[src/rtl/imem_boot_loader.sv]
// Streams a little-endian program (2-byte word count, then words) into IMEM and holds the core in reset until loaded.
// Latency: last byte of a word at edge k -> imem_we in cycle k+1; done/core_reset follow at edge k+2 for the final word.
// Backpressure: in_ready drops during the write cycle and in DONE/ERROR; upstream must hold in_valid/in_data until accepted.
module imem_boot_loader #(
    parameter int DEPTH_WORDS = 1024,
    parameter int ADDR_WIDTH  = 32
) (
    input  logic                  clk,
    input  logic                  reset,
    input  logic                  start,
    input  logic                  in_valid,
    input  logic [7:0]            in_data,
    output logic                  in_ready,
    output logic                  imem_we,
    output logic [ADDR_WIDTH-1:0] imem_addr,
    output logic [31:0]           imem_wdata,
    output logic                  core_reset,
    output logic                  done,
    output logic                  err
);

    // Word count is 16 bits; one extra bit keeps the capacity compare from overflowing.
    localparam logic [16:0] MAX_N = 17'(DEPTH_WORDS);

    typedef enum logic [2:0] {
        S_HDR0,
        S_HDR1,
        S_DATA,
        S_WRITE,
        S_DONE,
        S_ERROR
    } state_t;

    state_t                state_q, state_d;
    logic [15:0]           cnt_q, cnt_d;
    logic [1:0]            byte_idx_q, byte_idx_d;
    logic [31:0]           asm_q, asm_d;
    logic [ADDR_WIDTH-1:0] addr_q, addr_d;
    logic                  in_ready_q, in_ready_d;
    logic                  imem_we_q, imem_we_d;
    logic                  core_reset_q, core_reset_d;
    logic                  done_q, done_d;
    logic                  err_q, err_d;
    logic                  xfer;
    logic [15:0]           hdr_n;

    assign xfer  = in_valid & in_ready_q;
    assign hdr_n = {in_data, cnt_q[7:0]};

    always_comb begin
        state_d    = state_q;
        cnt_d      = cnt_q;
        byte_idx_d = byte_idx_q;
        asm_d      = asm_q;
        addr_d     = addr_q;
        case (state_q)
            S_HDR0: begin
                if (xfer) begin
                    cnt_d[7:0] = in_data;
                    state_d    = S_HDR1;
                end
            end
            S_HDR1: begin
                if (xfer) begin
                    cnt_d = hdr_n;
                    if (hdr_n == 16'd0) begin
                        state_d = S_DONE;
                    end else if ({1'b0, hdr_n} > MAX_N) begin
                        state_d = S_ERROR;
                    end else begin
                        state_d    = S_DATA;
                        byte_idx_d = 2'd0;
                        addr_d     = '0;
                    end
                end
            end
            S_DATA: begin
                if (xfer) begin
                    asm_d[8*byte_idx_q +: 8] = in_data;
                    byte_idx_d               = 2'(byte_idx_q + 2'd1);
                    if (byte_idx_q == 2'd3) begin
                        state_d = S_WRITE;
                    end
                end
            end
            S_WRITE: begin
                addr_d = addr_q + ADDR_WIDTH'(4);
                cnt_d  = cnt_q - 16'd1;
                if (cnt_q == 16'd1) begin
                    state_d = S_DONE;
                end else begin
                    state_d    = S_DATA;
                    byte_idx_d = 2'd0;
                end
            end
            S_DONE: begin
                if (start) begin
                    state_d = S_HDR0;
                    addr_d  = '0;
                end
            end
            S_ERROR: begin
                if (start) begin
                    state_d = S_HDR0;
                end
            end
            default: state_d = S_HDR0;
        endcase
    end

    // Status flags are flops: release only once DONE has been held for a full cycle, re-assert on the start edge.
    always_comb begin
        in_ready_d   = (state_d == S_HDR0) || (state_d == S_HDR1) || (state_d == S_DATA);
        imem_we_d    = (state_d == S_WRITE);
        done_d       = (state_q == S_DONE) && (state_d == S_DONE);
        core_reset_d = !done_d;
        err_d        = (state_q == S_ERROR) && (state_d == S_ERROR);
    end

    always_ff @(posedge clk or negedge reset) begin
        if (!reset) begin
            state_q      <= S_HDR0;
            cnt_q        <= '0;
            byte_idx_q   <= '0;
            asm_q        <= '0;
            addr_q       <= '0;
            in_ready_q   <= 1'b0;
            imem_we_q    <= 1'b0;
            core_reset_q <= 1'b1;
            done_q       <= 1'b0;
            err_q        <= 1'b0;
        end else begin
            state_q      <= state_d;
            cnt_q        <= cnt_d;
            byte_idx_q   <= byte_idx_d;
            asm_q        <= asm_d;
            addr_q       <= addr_d;
            in_ready_q   <= in_ready_d;
            imem_we_q    <= imem_we_d;
            core_reset_q <= core_reset_d;
            done_q       <= done_d;
            err_q        <= err_d;
        end
    end

    assign in_ready   = in_ready_q;
    assign imem_we    = imem_we_q;
    assign imem_addr  = addr_q;
    assign imem_wdata = asm_q;
    assign core_reset = core_reset_q;
    assign done       = done_q;
    assign err        = err_q;

endmodule
[config.mk]
export PLATFORM = ihp-sg13g2
export DESIGN_NAME = imem_boot_loader
export DESIGN_NICKNAME = d
export VERILOG_FILES = /design/src/rtl/imem_boot_loader.sv
export SDC_FILE = /design/constraint.sdc
export NUM_CORES = 1
export LEC_CHECK = 0
export ABC_CLOCK_PERIOD_IN_PS = 3500
export BUFFER_PORTS_ARGS = -buffer_cell sg13g2_buf_2
export CORE_MARGIN = 25
export CORE_UTILIZATION = 50
export DETAILED_ROUTE_END_ITERATION = 12
export PLACE_DENSITY = 0.82
export SYNTH_ARGS = -nofsm -noshare
export SYNTH_HDL_FRONTEND = slang
export SYNTH_SLANG_ARGS = --single-unit
[constraint.sdc]
create_clock -name clk -period 3.5 [get_ports clk]
set_input_delay 0.35 -clock clk [delete_from_list [all_inputs] [get_ports clk]]
set_output_delay 0.35 -clock clk [all_outputs]
set_load 0.01 [all_outputs]
# [Word-level counts from Yosys, hierarchy flattened]
# Cells that the tools add are included.
[totals] reg_bits=90 input_bits=12 output_inout_bits=69 elab_cells=82
[classes] add_sub_neg=4 order_cmp=1 eq_ne=19 n_shift=2 muxes=25 bitwise_logic=2 reduce_logical=18
[op_table] cell="2-to-1 mux 32 bit" n=4
[op_table] cell="case mux 32 bit (3 select lines)" n=1
[op_table] cell="negator 5 -> 34 bit" n=1
[op_table] cell="variable shift 8 x 34 -> 32 bit, first input constant" n=1
[op_table] cell="indexed part select 8 x 34 -> 32 bit" n=1
[op_table] cell="adder 32 x 3 -> 32 bit, second input constant" n=1
[op_table] cell="bitwise mux 32 bit" n=1
[op_table] cell="2-to-1 mux 3 bit" n=8
[op_table] cell="case mux 8 bit (3 select lines)" n=1
[op_table] cell="== test 16 x 1 -> 1 bit, second input constant" n=1
[op_table] cell="> comparator 16 x 11 -> 1 bit, second input constant" n=1
[op_table] cell="zero test 16 bit" n=1
[op_table] cell="2-to-1 mux 16 bit" n=1
[op_table] cell="case mux 8 bit (2 select lines)" n=1
[op_table] cell="subtractor 16 x 1 -> 16 bit, second input constant" n=1
[op_table] cell="case mux 3 bit (5 select lines)" n=1
[op_table] cell="inequality test 2 bit, second input constant" n=7
[op_table] cell="== test 3 x 2 -> 1 bit, second input constant" n=4
[op_table] cell="== test 3 bit, second input constant" n=4
[op_table] cell="2-to-1 mux 2 bit" n=5
[op_table] cell="2-to-1 mux 8 bit" n=1
[op_table] cell="== test 3 x 1 -> 1 bit, second input constant" n=2
[op_table] cell="zero test 3 bit" n=2
[op_table] cell="case mux 2 bit (3 select lines)" n=1
[op_table] cell="14 further kinds" n=19

# [Depth between registers and ports, before layout]
# Gate-level depths: netlist of the first run.
[depth] ltp_word=8 ltp_mapped=9

# [Least setup slack after synthesis of the first run]
# OpenSTA, ideal clock, no wires.
[synth_timing] path_kind="input to register" start="in in_data[3]" end="reg addr_q[15], in the netlist imem_addr[15]" t_arrival_ns=1.287 required_ns=3.363 path_slack_ns=2.076 cell_stages=8 path_cell_list="buf_4 > nor4_2 > and2_2 > nand4_1 > buf_8 > o21ai_1 > buf_8 > a221oi_1"
[synth_between] elab_chain_len=3 word_cells_on_any_way=5 classes_between="order compare: 1; eq/ne: 2; reduce/logical: 2"
[synth_rtl] item="start, declared" line="12" text="input logic [7:0] in_data,"
[synth_rtl] item="> comparator 16 x 11 -> 1 bit / zero test 16 bit (equally long branches)" line="68, 66"
[synth_rtl] item="inequality test 2 bit (no source line)"
[synth_rtl] item="AND reduction 5 bit (no source line) (*)"
[synth_rtl] item="end signal, assigned" line="137" text="addr_q <= addr_d;"
[synth_rtl] item="end, declared" line="38" text="logic [ADDR_WIDTH-1:0] addr_q, addr_d;"
# Every way passes the cells marked *; elsewhere a longest branch is shown, timed or not.
# A chain may end at the register's enable or synchronous reset.

# [Final worst setup path of the first run]
[layout_timing] start="reg cnt_q[2]" end="reg addr_q[9], in the netlist imem_addr[9]"
[layout_between] elab_chain_len=3 word_cells_on_any_way=5 classes_between="order compare: 1; eq/ne: 2; reduce/logical: 2"
[layout_rtl] item="start, declared" line="35" text="logic [15:0] cnt_q, cnt_d;"
[layout_rtl] item="start signal, assigned" line="134" text="cnt_q <= cnt_d;"
[layout_rtl] item="> comparator 16 x 11 -> 1 bit / zero test 16 bit (equally long branches)" line="68, 66"
[layout_rtl] item="inequality test 2 bit (no source line)"
[layout_rtl] item="AND reduction 5 bit (no source line) (*)"
# Marks and branches as above.

==> results.py, run 1 <==
metrics = {
    "critical_path": {
        "cp_slowest_cell": "sg13g2_nand4_1",
        "critical_path.max_fanout": 8,
        "regToRegSetupSlack_ns": 1.70,
        "crit_path_max_incr_delay_ns": 0.45,
        "worstSetupEndpointType": "register",
        "critical_path.cell_chain": "nor4_2 > nand3_1 > nand4_1 > o21ai_1 > buf_1 > a221oi_1",
        "timing.critical_path.arrival_ns": 2.01,
        "worst_ep_required_time_ns": 3.70,
        "critical_path.startpoint_type": "register",
        "path_class": "register to register",
    },
    "run_status": {
        "failed_checks": "max-fanout violations",
        "result_of_the_run": "finished with violations",
    },
    "worst_hold_path": {
        "min_path_type": "primary input to asynchronous set/reset pin",
    },
    "yosys": {
        "post_synth_inst_count": 569,
        "ys_dominant_reg_cell": "sg13g2_dfrbpq_1",
        "ys_seq_area_share_pct": 46.9,
        "synth-warning-count": 1,
        "ys_seq_elements": 88,
        "syn_area_per_cell_um2": 16.2,
        "netlist_area_before_placement_um2": 9200,
        "synthDistinctLibCells": 34,
    },
    "drt": {
        "vias_per_cell": 7.07,
        "detail-route-antenna-nets": 0,
        "detail_route.wl_per_cell_um": 30.1,
        "drtPass1Iterations": 5,
        "drc": 0,
        "wl_mm": 20.1,
        "detailed_route_iter0_violations": 321,
        "vias": 4716,
    },
    "clock_tree": {
        "cts-root-to-sink-buffers": 2,
        "cts.hold.buffers_added": 0,
        "clockRootBuffer": "sg13g2_buf_4",
        "htree_num_levels": 4,
        "cts.clk_slew.worst_paths_ns": 0.04,
        "cts_resized": 0,
        "cts_made_buffers": 17,
        "numClockSinks": 88,
        "clk_latency_ns": 0.34,
        "cts_tree": "built",
        "postCtsSetupBuffers": 0,
    },
    "die": {
        "pin_count": 81,
        "die_area_um2": 34500,
        "fp.dieH_um": 186,
        "chipWidth_um": 186,
        "nWellTaps": 0,
        "floorplan.initialDensity_pct": 51.5,
        "core_area_um2": 17800,
        "rows": 35,
    },
    "sta": {
        "final-setup-viol-count": 0,
        "hold_viol_final": 0,
        "period_needed_ns": 1.80,
        "crit_share_post_route_pct": 51.5,
        "fanout_violations": 1,
        "tns_ns": 0,
        "maxSlewViolCount": 0,
        "fin_worst_hold_slack_ns": 0.238,
        "worst_skew_ns": 0.00610,
        "worst_pin_slew_ns": 0.522,
        "setup_repair_after_global_routing_missed_its_margin": "false",
        "slew-limit-headroom_pct": 79.2,
        "fmax_mhz": 555,
        "final.setup.worst_slack_ns": 1.70,
    },
    "grt": {
        "largest_net_degree_at_the_start_of_global_routing": 17,
        "grt-ovfl-total": 0,
        "grt_antenna_before_repair": 0,
        "grt_pass1_wl_mm": 31.3,
        "track_usage_pct": 7.93,
        "first_global_vias": 4552,
    },
    "finish": {
        "layout-drive-gt1-share_pct": 16.6,
        "antennaDiodeCount": 0,
        "syn_to_final_growth_pct": 10.2,
        "multiInputGateArea_um2": 4150,
        "num-fill-cells": 966,
        "final_net_count": 673,
        "area_of_all_sequential_standard_cells_um2": 4310,
    },
    "placement": {
        "final_gp_congestion": 0.495,
        "buffer_ports.inserted": 78,
        "placement.setup.worst_slack_ns": 1.41,
        "place.detailed.hpwl_mm": 15.4,
    },
    "run": {
        "drv.max_cap_violation_count": 0,
    },
    "pwr": {
        "leakage_nw": 536,
        "power.density_cell_area_nw_per_um2": 344,
        "vdd_ir_drop_max_uv": 3950,
    },
}
[layer usage]
layer,wire length [µm],global-route usage [%]
Metal5,76,0
Metal4,959,0
Metal3,8300,11.6
Metal2,10700,21.2
[stage by stage]
| step | power (mW) | utilization (%) | area, µm² | std cells |
|---|---|---|---|---|
| after detailed placement | 2.87 | 54.4 | 9700 | 642 |
| after global placement | 2.80 | 54.4 | 9700 | 642 |
| final | 3.49 | 56.8 | 10100 | 667 |
| after CTS | 3.49 | 56.8 | 10100 | 667 |
| after global routing | 3.67 | 56.8 | 10100 | 667 |
| after floorplan | 2.55 | - | 9200 | 570 |
[area by class of cell]
| class | count | share of cell area (%) |
|---|---|---|
| multi-input combinational | 395 | 40.9 |
| clock buffer | 17 | 3.87 |
| timing repair buffer | 127 | 10.5 |
| clock inverter | 8 | 0.430 |
| tie | 2 | 0.143 |
| inverter | 30 | 1.63 |
| sequential | 88 | 42.5 |
[cells in the mapped netlist, drive strengths merged, types with 7 or more instances]
cell | count | area, µm²
dfrbpq | 88 | 4310
a221oi | 15 | 218
and3 | 9 | 114
o21ai | 51 | 463
nor2b | 7 | 63.5
nand2 | 38 | 279
nand2b | 12 | 109
nand4 | 21 | 229
and2 | 14 | 129
a21oi | 37 | 336
a22oi | 15 | 163
mux2 | 32 | 581
inv | 30 | 165
nor2 | 41 | 305
nor4 | 17 | 305
buf | 55 | 564
nand3 | 37 | 336
nor3 | 27 | 245
[where the power goes]
part           internal, mW  total (mW)  switching [mW]
logic                 0.373       0.940           0.567
registers              1.71        1.93           0.226
clock network         0.352       0.616           0.264
[layout by cell type, fill, tap and decap left out, drive strengths merged]
| cell | instances |
|---|---|
| buf | 144 |
| dfrbpq | 88 |
| o21ai | 51 |
| nor2 | 41 |
| inv | 38 |
| nand2 | 38 |
| nand3 | 37 |
| a21oi | 37 |
| mux2 | 32 |
| nor3 | 27 |
| nand4 | 21 |
| nor4 | 17 |
| a22oi | 15 |
| a221oi | 15 |
| and2 | 14 |
| nand2b | 12 |
| and3 | 9 |
| nor2b | 7 |
| or2 | 5 |
| a21o | 5 |
| or4 | 4 |
| nand3b | 3 |
| xnor2 | 2 |
| or3 | 2 |
| tielo | 2 |
| and4 | 1 |
[state kept, by name, indices dropped and copies added (netlist names)]
register and count:
cnt_q 16, state_q 3, imem_we 1, core_reset 1
err 1, imem_addr 30, imem_wdata 32, in_ready 1
byte_idx_q 2, done 1
[cell families (layout without fill, tap and decap cells)]
logic type / Yosys count / count (layout) / share of synthesized area, %
and+or+nand+nor: 238 / 238 / 25.0
AOI/OAI and AO/OA: 123 / 123 / 13.5
DFF: 88 / 88 / 46.9
buffers and inverters: 85 / 182 / 7.93
muxes: 32 / 32 / 6.31
xor gates and xnor gates: 2 / 2 / 0.316
other: 1 / 2 / 0.0789
[critical path, delay by kind of cell, from the launching register on]
kind / cells / cell delay, ns
buffers and inverters: 1 / 0.25
flip-flops: 1 / 0.26
AND/OR/NAND/NOR: 3 / 0.64
AO/OA/AOI/OAI: 2 / 0.52
[final timing paths]
path                                       startpoint                         end  cells after the start
setup / recovery                 cnt_q[2]$_DFFE_PN0P_    imem_addr[9]$_DFFE_PN0P_                      6
hold / removal                                  reset  imem_wdata[23]$_DFFE_PN0P_                      1
setup reg to reg                 cnt_q[2]$_DFFE_PN0P_    imem_addr[9]$_DFFE_PN0P_                      6
hold reg to reg            imem_wdata[31]$_DFFE_PN0P_  imem_wdata[31]$_DFFE_PN0P_                      2
max in group asynchronous                       reset   imem_addr[29]$_DFFE_PN0P_                      5
min in group clk                           in_data[5]  imem_wdata[13]$_DFFE_PN0P_                      2
Power figures use the tool's default switching activity.
==> run 2: changes to the inputs <==
--- a/config.mk
+++ b/config.mk
@@ -5,12 +5,13 @@
 export SDC_FILE = /design/constraint.sdc
 export NUM_CORES = 1
 export LEC_CHECK = 0
-export ABC_CLOCK_PERIOD_IN_PS = 3500
+export ABC_AREA = 1
+export ABC_CLOCK_PERIOD_IN_PS = 1550
 export BUFFER_PORTS_ARGS = -buffer_cell sg13g2_buf_2
 export CORE_MARGIN = 25
 export CORE_UTILIZATION = 50
 export DETAILED_ROUTE_END_ITERATION = 12
-export PLACE_DENSITY = 0.82
+export PLACE_DENSITY = 0.87
 export SYNTH_ARGS = -nofsm -noshare
 export SYNTH_HDL_FRONTEND = slang
 export SYNTH_SLANG_ARGS = --single-unit
==> constraint.sdc (replaced) <==
create_clock -name clk -period 1.55 [get_ports clk]
set_input_delay 0.155 -clock clk [delete_from_list [all_inputs] [get_ports clk]]
set_output_delay 0.155 -clock clk [all_outputs]
set_load 0.01 [all_outputs]
==> run 2 against run 1 <==
The flow finishes with violations (max-fanout violations, negative setup slack). Highest routed layer unchanged. Critical endpoint is now imem_addr[28]$_DFFE_PN0P_. Sequential share of layout area increased by 1.5 points. Hold slack got worse by 0.18 ns. Synthesized cell count decreased by 17%. Routed wire length decreased by 11%. First-iteration DRC count decreased by 32%. Clock power increased by 130%. Maximum frequency increased by 3.0%. Critical path type unchanged. Count of clock-buffer cells in the layout increased by 6. Flip-flop and latch count unchanged. Combinational power increased by 86%. Final area decreased by 3.3%.
==> results.py, run 2 <==
metrics = {
    "run_status": {
        "result_of_the_run": "finished with violations",
        "failed_checks": "max-fanout violations, negative setup slack",
    },
    "worst_hold_path": {
        "min_path_type": "primary input to register",
        "min_path_cells": 3,
        "end_point_of_the_most_critical_hold_path": "cnt_q[0]$_DFFE_PN0P_",
        "hp-start": "in_data[0]",
    },
    "sta": {
        "slew-limit-headroom_pct": 88.6,
        "setup_repair_after_global_routing_missed_its_margin": "true",
        "worst_skew_ns": 0.00852,
        "worst_pin_slew_ns": 0.286,
        "crit_share_post_route_pct": 113,
        "maxSlewViolCount": 0,
        "tns_ns": -2.72,
        "final.setup.worst_slack_ns": -0.201,
        "hold_viol_final": 0,
        "final-setup-viol-count": 29,
        "period_needed_ns": 1.75,
        "fanout_violations": 1,
        "fmax_mhz": 571,
    },
    "yosys": {
        "synthDominantAreaCellType": "sg13g2_dfrbpq_1",
        "post_synth_inst_count": 475,
        "yosys.cell_count.top_type": "sg13g2_dfrbpq_1",
        "netlist_area_before_placement_um2": 7490,
        "synthTopCellsByArea": "sg13g2_dfrbpq_1 58%, sg13g2_nor2_1 6.4%, sg13g2_o21ai_1 5.7%, sg13g2_nand2_1 5.3%, sg13g2_inv_1 4.3%",
        "yosys-top-cells-count": "88 x sg13g2_dfrbpq_1, 66 x sg13g2_nor2_1, 59 x sg13g2_inv_1",
        "ys_seq_area_share_pct": 57.5,
        "syn_area_per_cell_um2": 15.8,
        "synthDistinctLibCells": 27,
        "netlist.area_leader.share_pct": 57.5,
        "synth-warning-count": 1,
        "ys_dominant_reg_cell": "sg13g2_dfrbpq_1",
        "ys_seq_elements": 88,
    },
    "drt": {
        "drtPass1Iterations": 4,
        "detail_route.wl_per_cell_um": 25.8,
        "drc": 0,
        "detailed_route_iter0_violations": 219,
        "detail-route-antenna-nets": 0,
        "vias_per_cell": 6.14,
        "wl_mm": 17.8,
        "vias": 4242,
    },
    "critical_path": {
        "crit_path_max_incr_delay_ns": 0.19,
        "regToRegEndpoint": "imem_addr[28]$_DFFE_PN0P_",
        "worst_ep_required_time_ns": 1.76,
        "r2r-start": "cnt_q[5]$_DFFE_PN0P_",
        "timing.critical_path.arrival_ns": 1.96,
        "path_class": "register to register",
        "critical_path.max_fanout": 4,
        "worst_r2r_path_depth": 14,
        "worstSetupEndpointType": "register",
        "critical_path.startpoint_type": "register",
        "critical-path-top-cell-by-count": "sg13g2_nand2_2",
        "cp_slowest_cell": "sg13g2_dfrbpq_1",
        "critical_path.cell_chain": "nor2_2 > nand3_1 > nor2_2 > nand2_2 > nand2_2 > nand3_1 > nand2_2 > nand4_1 > nor3_2 > nand3_1 > nor3_2 > buf_2 > nand2_2 > a21oi_1",
        "regToRegSetupSlack_ns": -0.20,
    },
    "finish": {
        "area_of_all_sequential_standard_cells_um2": 4320,
        "multiInputGateArea_um2": 2910,
        "final_net_count": 691,
        "largest_register_ffs": 32,
        "final_cell_mix": "106 x sg13g2_buf_1, 94 x sg13g2_buf_2, 85 x sg13g2_dfrbpq_1",
        "finish.cell_count_without_fillers": 691,
        "syn_to_final_growth_pct": 30.9,
        "antennaDiodeCount": 0,
        "layout.cells.most_common": "sg13g2_buf_1",
        "num-fill-cells": 613,
        "final_area_um2": 9810,
        "layout-drive-gt1-share_pct": 26.2,
    },
    "die": {
        "die_area_um2": 29700,
        "floorplan.initialDensity_pct": 52.4,
        "fp.dieH_um": 172,
        "chipWidth_um": 172,
        "pin_count": 81,
        "rows": 31,
        "nWellTaps": 0,
        "core_area_um2": 14300,
    },
    "grt": {
        "first_global_vias": 3917,
        "track_usage_pct": 7.63,
        "grt_pass1_wl_mm": 25.6,
        "grt-ovfl-total": 0,
        "largest_net_degree_at_the_start_of_global_routing": 17,
        "grt_antenna_before_repair": 0,
    },
    "clock_tree": {
        "clk_latency_ns": 0.34,
        "clockRootBuffer": "sg13g2_buf_4",
        "cts_made_buffers": 17,
        "htree_num_levels": 4,
        "cts.clk_slew.worst_paths_ns": 0.04,
        "cts-root-to-sink-buffers": 2,
        "cts.hold.buffers_added": 0,
        "cts_tree": "built",
        "numClockSinks": 88,
    },
    "placement": {
        "post_place_instance_area_um2": 8810,
        "final_gp_congestion": 0.495,
        "place.detailed.hpwl_mm": 12.7,
        "place_inst": 632,
        "buffer_ports.inserted": 78,
    },
    "pwr": {
        "vdd_ir_drop_max_uv": 16300,
        "leakage_nw": 359,
        "power.density_cell_area_nw_per_um2": 755,
    },
    "run": {
        "drv.max_cap_violation_count": 0,
    },
}
[run 2: cell types whose count changed after synthesis, sizes merged, moves of 12 or more]
cell,previous run,this run
inv,30,60
nor2,41,71
mux2,32,0
nand3,37,25
buf,55,16
nand2,38,62
a221oi,15,0
nor4,17,4
[run 2: cell type report]
type | instances | area share (%)
Clock buffer | 23 | 4.44
Sequential cell | 88 | 44.0
Clock inverter | 8 | 0.444
Tie cell | 2 | 0.148
Timing Repair Buffer | 200 | 17.8
Inverter | 60 | 3.46
Multi-Input combinational cell | 310 | 29.7
[run 2: what timing repair did]
action	in CTS	in global routing
endpoints found under the setup margin	14	36
pin swaps	3	22
resized for setup	7	55
setup buffers	15	22
[run 2: stage by stage]
step	hold WS, ns	utilization, %	power [mW]	worst slack (ns)
floorplan	0.252	-	5.03	-0.0335
global placement	0.277	61.7	5.71	0.0217
detailed placement	0.280	61.7	5.81	-0.0920
CTS	0.0516	66.0	7.26	-0.0457
global route	0.0455	68.6	7.74	-0.357
finish	0.0533	68.6	7.40	-0.201
[run 2: routing by layer]
metal	wire, µm	share of wire (%)	global-route usage [%]
Metal5	57	0.32	0
Metal4	1420	8.0	0.230
Metal3	6630	37	10.3
Metal2	9740	55	21.2
[run 2: cell families after synthesis]
logic type,synth area share (%)
AOI/OAI and AO/OA,10.1
xor gates and xnor gates,0.775
buffers and inverters,5.93
DFF,57.5
other,0.0969
and+or+nand+nor,25.6
[run 2: worst max-delay path by stage]
stage                                    start                         to  slack, ns  cells past startpoint
after global placement              in_data[4]  imem_addr[31]$_DFFE_PN0P_       0.02                     13
after detailed placement            in_data[4]  imem_addr[31]$_DFFE_PN0P_      -0.09                     12
after floorplan           cnt_q[4]$_DFFE_PN0P_  imem_addr[15]$_DFFE_PN0P_      -0.03                     17
final                     cnt_q[5]$_DFFE_PN0P_  imem_addr[28]$_DFFE_PN0P_      -0.20                     14
after CTS                 cnt_q[4]$_DFFE_PN0P_  imem_addr[31]$_DFFE_PN0P_      -0.05                     13
after global routing      cnt_q[5]$_DFFE_PN0P_  imem_addr[28]$_DFFE_PN0P_      -0.36                     14
[run 2: critical path, delay by kind of cell, from the launching register on]
family                 cells  cell delay (ns)
AND/OR/NAND/NOR           12             1.23
flip-flops                 1             0.19
buffers and inverters      1             0.12
AO/OA/AOI/OAI              1             0.08
[run 2: power breakdown]
part           internal, mW  total [mW]  switching, mW
logic                 0.733        1.75           1.02
clock network         0.837        1.44          0.599
registers              3.97        4.21          0.245
total                  5.54        7.40           1.86
==> run 3: changes to the inputs <==
--- a/config.mk
+++ b/config.mk
@@ -7,11 +7,11 @@
 export LEC_CHECK = 0
 export ABC_AREA = 1
 export ABC_CLOCK_PERIOD_IN_PS = 1550
-export BUFFER_PORTS_ARGS = -buffer_cell sg13g2_buf_2
 export CORE_MARGIN = 25
 export CORE_UTILIZATION = 50
 export DETAILED_ROUTE_END_ITERATION = 12
-export PLACE_DENSITY = 0.87
+export DONT_BUFFER_PORTS = 1
+export PLACE_DENSITY_LB_ADDON = 0.05
 export SYNTH_ARGS = -nofsm -noshare
 export SYNTH_HDL_FRONTEND = slang
 export SYNTH_SLANG_ARGS = --single-unit
==> run 3 against run 2 <==
Routed wire length fell by 11%. Non-clock buffer count fell by 79. Global-route usage fell by 0.59 points. Total power fell by 4.7%. Largest cell class unchanged. Flip-flop and latch count did not move. First-iteration DRC count fell by 32%. Critical path depth rose by 1. Highest routed layer is now Metal4. Register-to-register slack improved by 0.08 ns. Maximum frequency rose by 4.8%. The flow still finishes with violations (max-fanout violations, negative setup slack). Worst setup slack improved by 0.080 ns. Count of clock-buffer cells in the layout rose by 1.
==> results.py, run 3 (same netlist as run 2, synthesis figures left out) <==
metrics = {
    "drt": {
        "wl_mm": 15.9,
        "detail-route-antenna-nets": 0,
        "vias_per_cell": 5.82,
        "drc": 0,
        "drtPass1Iterations": 4,
        "detail_route.wl_per_cell_um": 25.9,
        "vias": 3565,
        "detailed_route_iter0_violations": 149,
    },
    "placement": {
        "place.detailed.hpwl_mm": 11.0,
        "buffer_ports.inserted": 0,
        "final_gp_congestion": 0.489,
    },
    "sta": {
        "worst_skew_ns": 0.00633,
        "final.setup.worst_slack_ns": -0.121,
        "fanout_violations": 4,
        "slew-limit-headroom_pct": 72.4,
        "fin_worst_hold_slack_ns": 0.0152,
        "maxSlewViolCount": 0,
        "fmax_mhz": 598,
        "tns_ns": -2.07,
        "crit_share_post_route_pct": 108,
        "setup_repair_after_global_routing_missed_its_margin": "true",
        "final-setup-viol-count": 28,
        "worst_pin_slew_ns": 0.693,
        "period_needed_ns": 1.67,
        "hold_viol_final": 0,
    },
    "critical_path": {
        "timing.critical_path.arrival_ns": 1.88,
        "crit_family": "simple AND/OR/NAND/NOR gates",
        "r2r-start": "cnt_q[5]$_DFFE_PN0P_",
        "cp.buffers_inverters": 2,
        "crit_path_start": "cnt_q[5]$_DFFE_PN0P_",
        "worst_ep_required_time_ns": 1.76,
        "critical_path.startpoint_type": "register",
        "critical_path.max_fanout": 5,
        "crit_path_max_incr_delay_ns": 0.19,
        "worstSetupEndpointType": "register",
        "path_class": "register to register",
        "critical_path.cell_chain": "nor2_2 > nand3_1 > nor2_2 > nand2_2 > nand2_2 > nand3_1 > nand2_2 > nand4_1 > buf_2 > nor3_2 > nand3_1 > nor3_2 > buf_1 > nor2_1 > nor2_2",
        "cp_slowest_cell": "sg13g2_dfrbpq_2",
    },
    "clock_tree": {
        "cts-root-to-sink-buffers": 2,
        "numClockSinks": 88,
        "cts_tree": "built",
        "cts_made_buffers": 17,
        "cts.clk_slew.worst_paths_ns": 0.04,
        "clk_latency_ns": 0.33,
        "htree_num_levels": 4,
        "clockRootBuffer": "sg13g2_buf_4",
    },
    "worst_hold_path": {
        "hp-start": "in_data[2]",
        "min_path_type": "primary input to register",
    },
    "die": {
        "chipWidth_um": 172,
        "nWellTaps": 0,
        "core_area_um2": 14300,
        "floorplan.initialDensity_pct": 52.4,
        "rows": 31,
        "pin_count": 81,
        "fp.dieH_um": 172,
        "die_area_um2": 29700,
    },
    "finish": {
        "final_net_count": 612,
        "num-fill-cells": 761,
        "antennaDiodeCount": 0,
        "layout.cells.most_common": "sg13g2_buf_1",
        "final_cell_mix": "97 x sg13g2_buf_1, 85 x sg13g2_dfrbpq_1, 63 x sg13g2_inv_1",
        "syn_to_final_growth_pct": 21.7,
        "layout-drive-gt1-share_pct": 14.4,
        "largest_register_ffs": 32,
    },
    "pwr": {
        "leakage_nw": 366,
        "vdd_ir_drop_max_uv": 13600,
        "power.density_cell_area_nw_per_um2": 773,
    },
    "grt": {
        "grt-ovfl-total": 0,
        "grt_antenna_before_repair": 0,
        "track_usage_pct": 7.04,
        "first_global_vias": 3496,
        "grt_pass1_wl_mm": 23.3,
        "largest_net_degree_at_the_start_of_global_routing": 52,
    },
    "run_status": {
        "result_of_the_run": "finished with violations",
        "failed_checks": "max-fanout violations, negative setup slack",
    },
    "run": {
        "drv.max_cap_violation_count": 0,
    },
}
run 3: cell types whose count changed in the layout (fill, tap and decap cells not counted), moves of 4 or more:
cell / change
sg13g2_nor2_1: +4
sg13g2_buf_2: -81
sg13g2_dlygate4sd3_1: +11
sg13g2_buf_1: -9
sg13g2_nor3_1: +6
sg13g2_nor3_2: -6
sg13g2_nor2_2: -4
run 3: repair_timing:
item | in CTS | in global routing
pin swaps | 7 | 19
hold endpoints to repair | 46 | 13
setup buffers | 24 | 15
endpoints found under the setup margin | 12 | 35
resized for setup | 8 | 38
hold buffers | 8 | 3
run 3: cell type report:
class / instances / area, µm² / share of cell area, %
clock inverters: 8 / 43.5 / 0.478
repair buffers: 121 / 1110 / 12.1
flip-flops and latches: 88 / 4320 / 47.3
clock buffers: 24 / 443 / 4.86
inverters: 60 / 336 / 3.68
tie cells: 2 / 14.5 / 0.159
multi-input cells: 310 / 2860 / 31.3
run 3: through the flow:
stage	utilization, %	power (mW)	std cells	area, µm²	setup slack (ns)
CTS	61.6	6.97	601	8810	-0.103
floorplan	-	5.03	476	7510	-0.0335
global placement	55.9	5.46	539	7990	0.00280
finish	63.8	7.05	613	9120	-0.121
global route	63.8	7.42	613	9120	-0.231
detailed placement	55.9	5.49	539	7990	-0.0969
run 3: layer usage:
metal | up-vias | wire [µm] | global-route usage (%)
Metal1 | 1902 | - | -
Metal2 | 1606 | 8450 | 17.6
Metal3 | 57 | 7090 | 11.2
Metal4 | 0 | 343 | 0
Metal5 | - | 0 | 0
run 3: report_power, final:
part	internal [mW]	switching, mW	total, mW
sequential	3.97	0.377	4.35
clock	0.844	0.598	1.44
combinational	0.533	0.727	1.26
run 3: worst register-to-register path: stages (launching register included):
cell and delay (ns):
sg13g2_dfrbpq_2 0.19, sg13g2_nor2_2 0.07, sg13g2_nand3_1 0.11, sg13g2_nor2_2 0.09, sg13g2_nand2_2 0.05, sg13g2_nand2_2 0.03, sg13g2_nand3_1 0.12, sg13g2_nand2_2 0.07
sg13g2_nand4_1 0.09, sg13g2_buf_2 0.11, sg13g2_nor3_2 0.08, sg13g2_nand3_1 0.12, sg13g2_nor3_2 0.17, sg13g2_buf_1 0.11, sg13g2_nor2_1 0.04, sg13g2_nor2_2 0.07
run 3: worst paths after layout:
path                                              to  slack (ns)  depth (start not counted)
hold reg to reg                 cnt_q[8]$_DFFE_PN0P_        0.32                          1
setup / recovery           imem_addr[27]$_DFFE_PN0P_       -0.12                         15
hold / removal                  cnt_q[2]$_DFFE_PN0P_        0.02                          3
min in group asynchronous   imem_addr[2]$_DFFE_PN0P_        0.33                          1
setup reg to reg           imem_addr[27]$_DFFE_PN0P_       -0.12                         15
max in group asynchronous  imem_addr[29]$_DFFE_PN0P_        0.50                          4
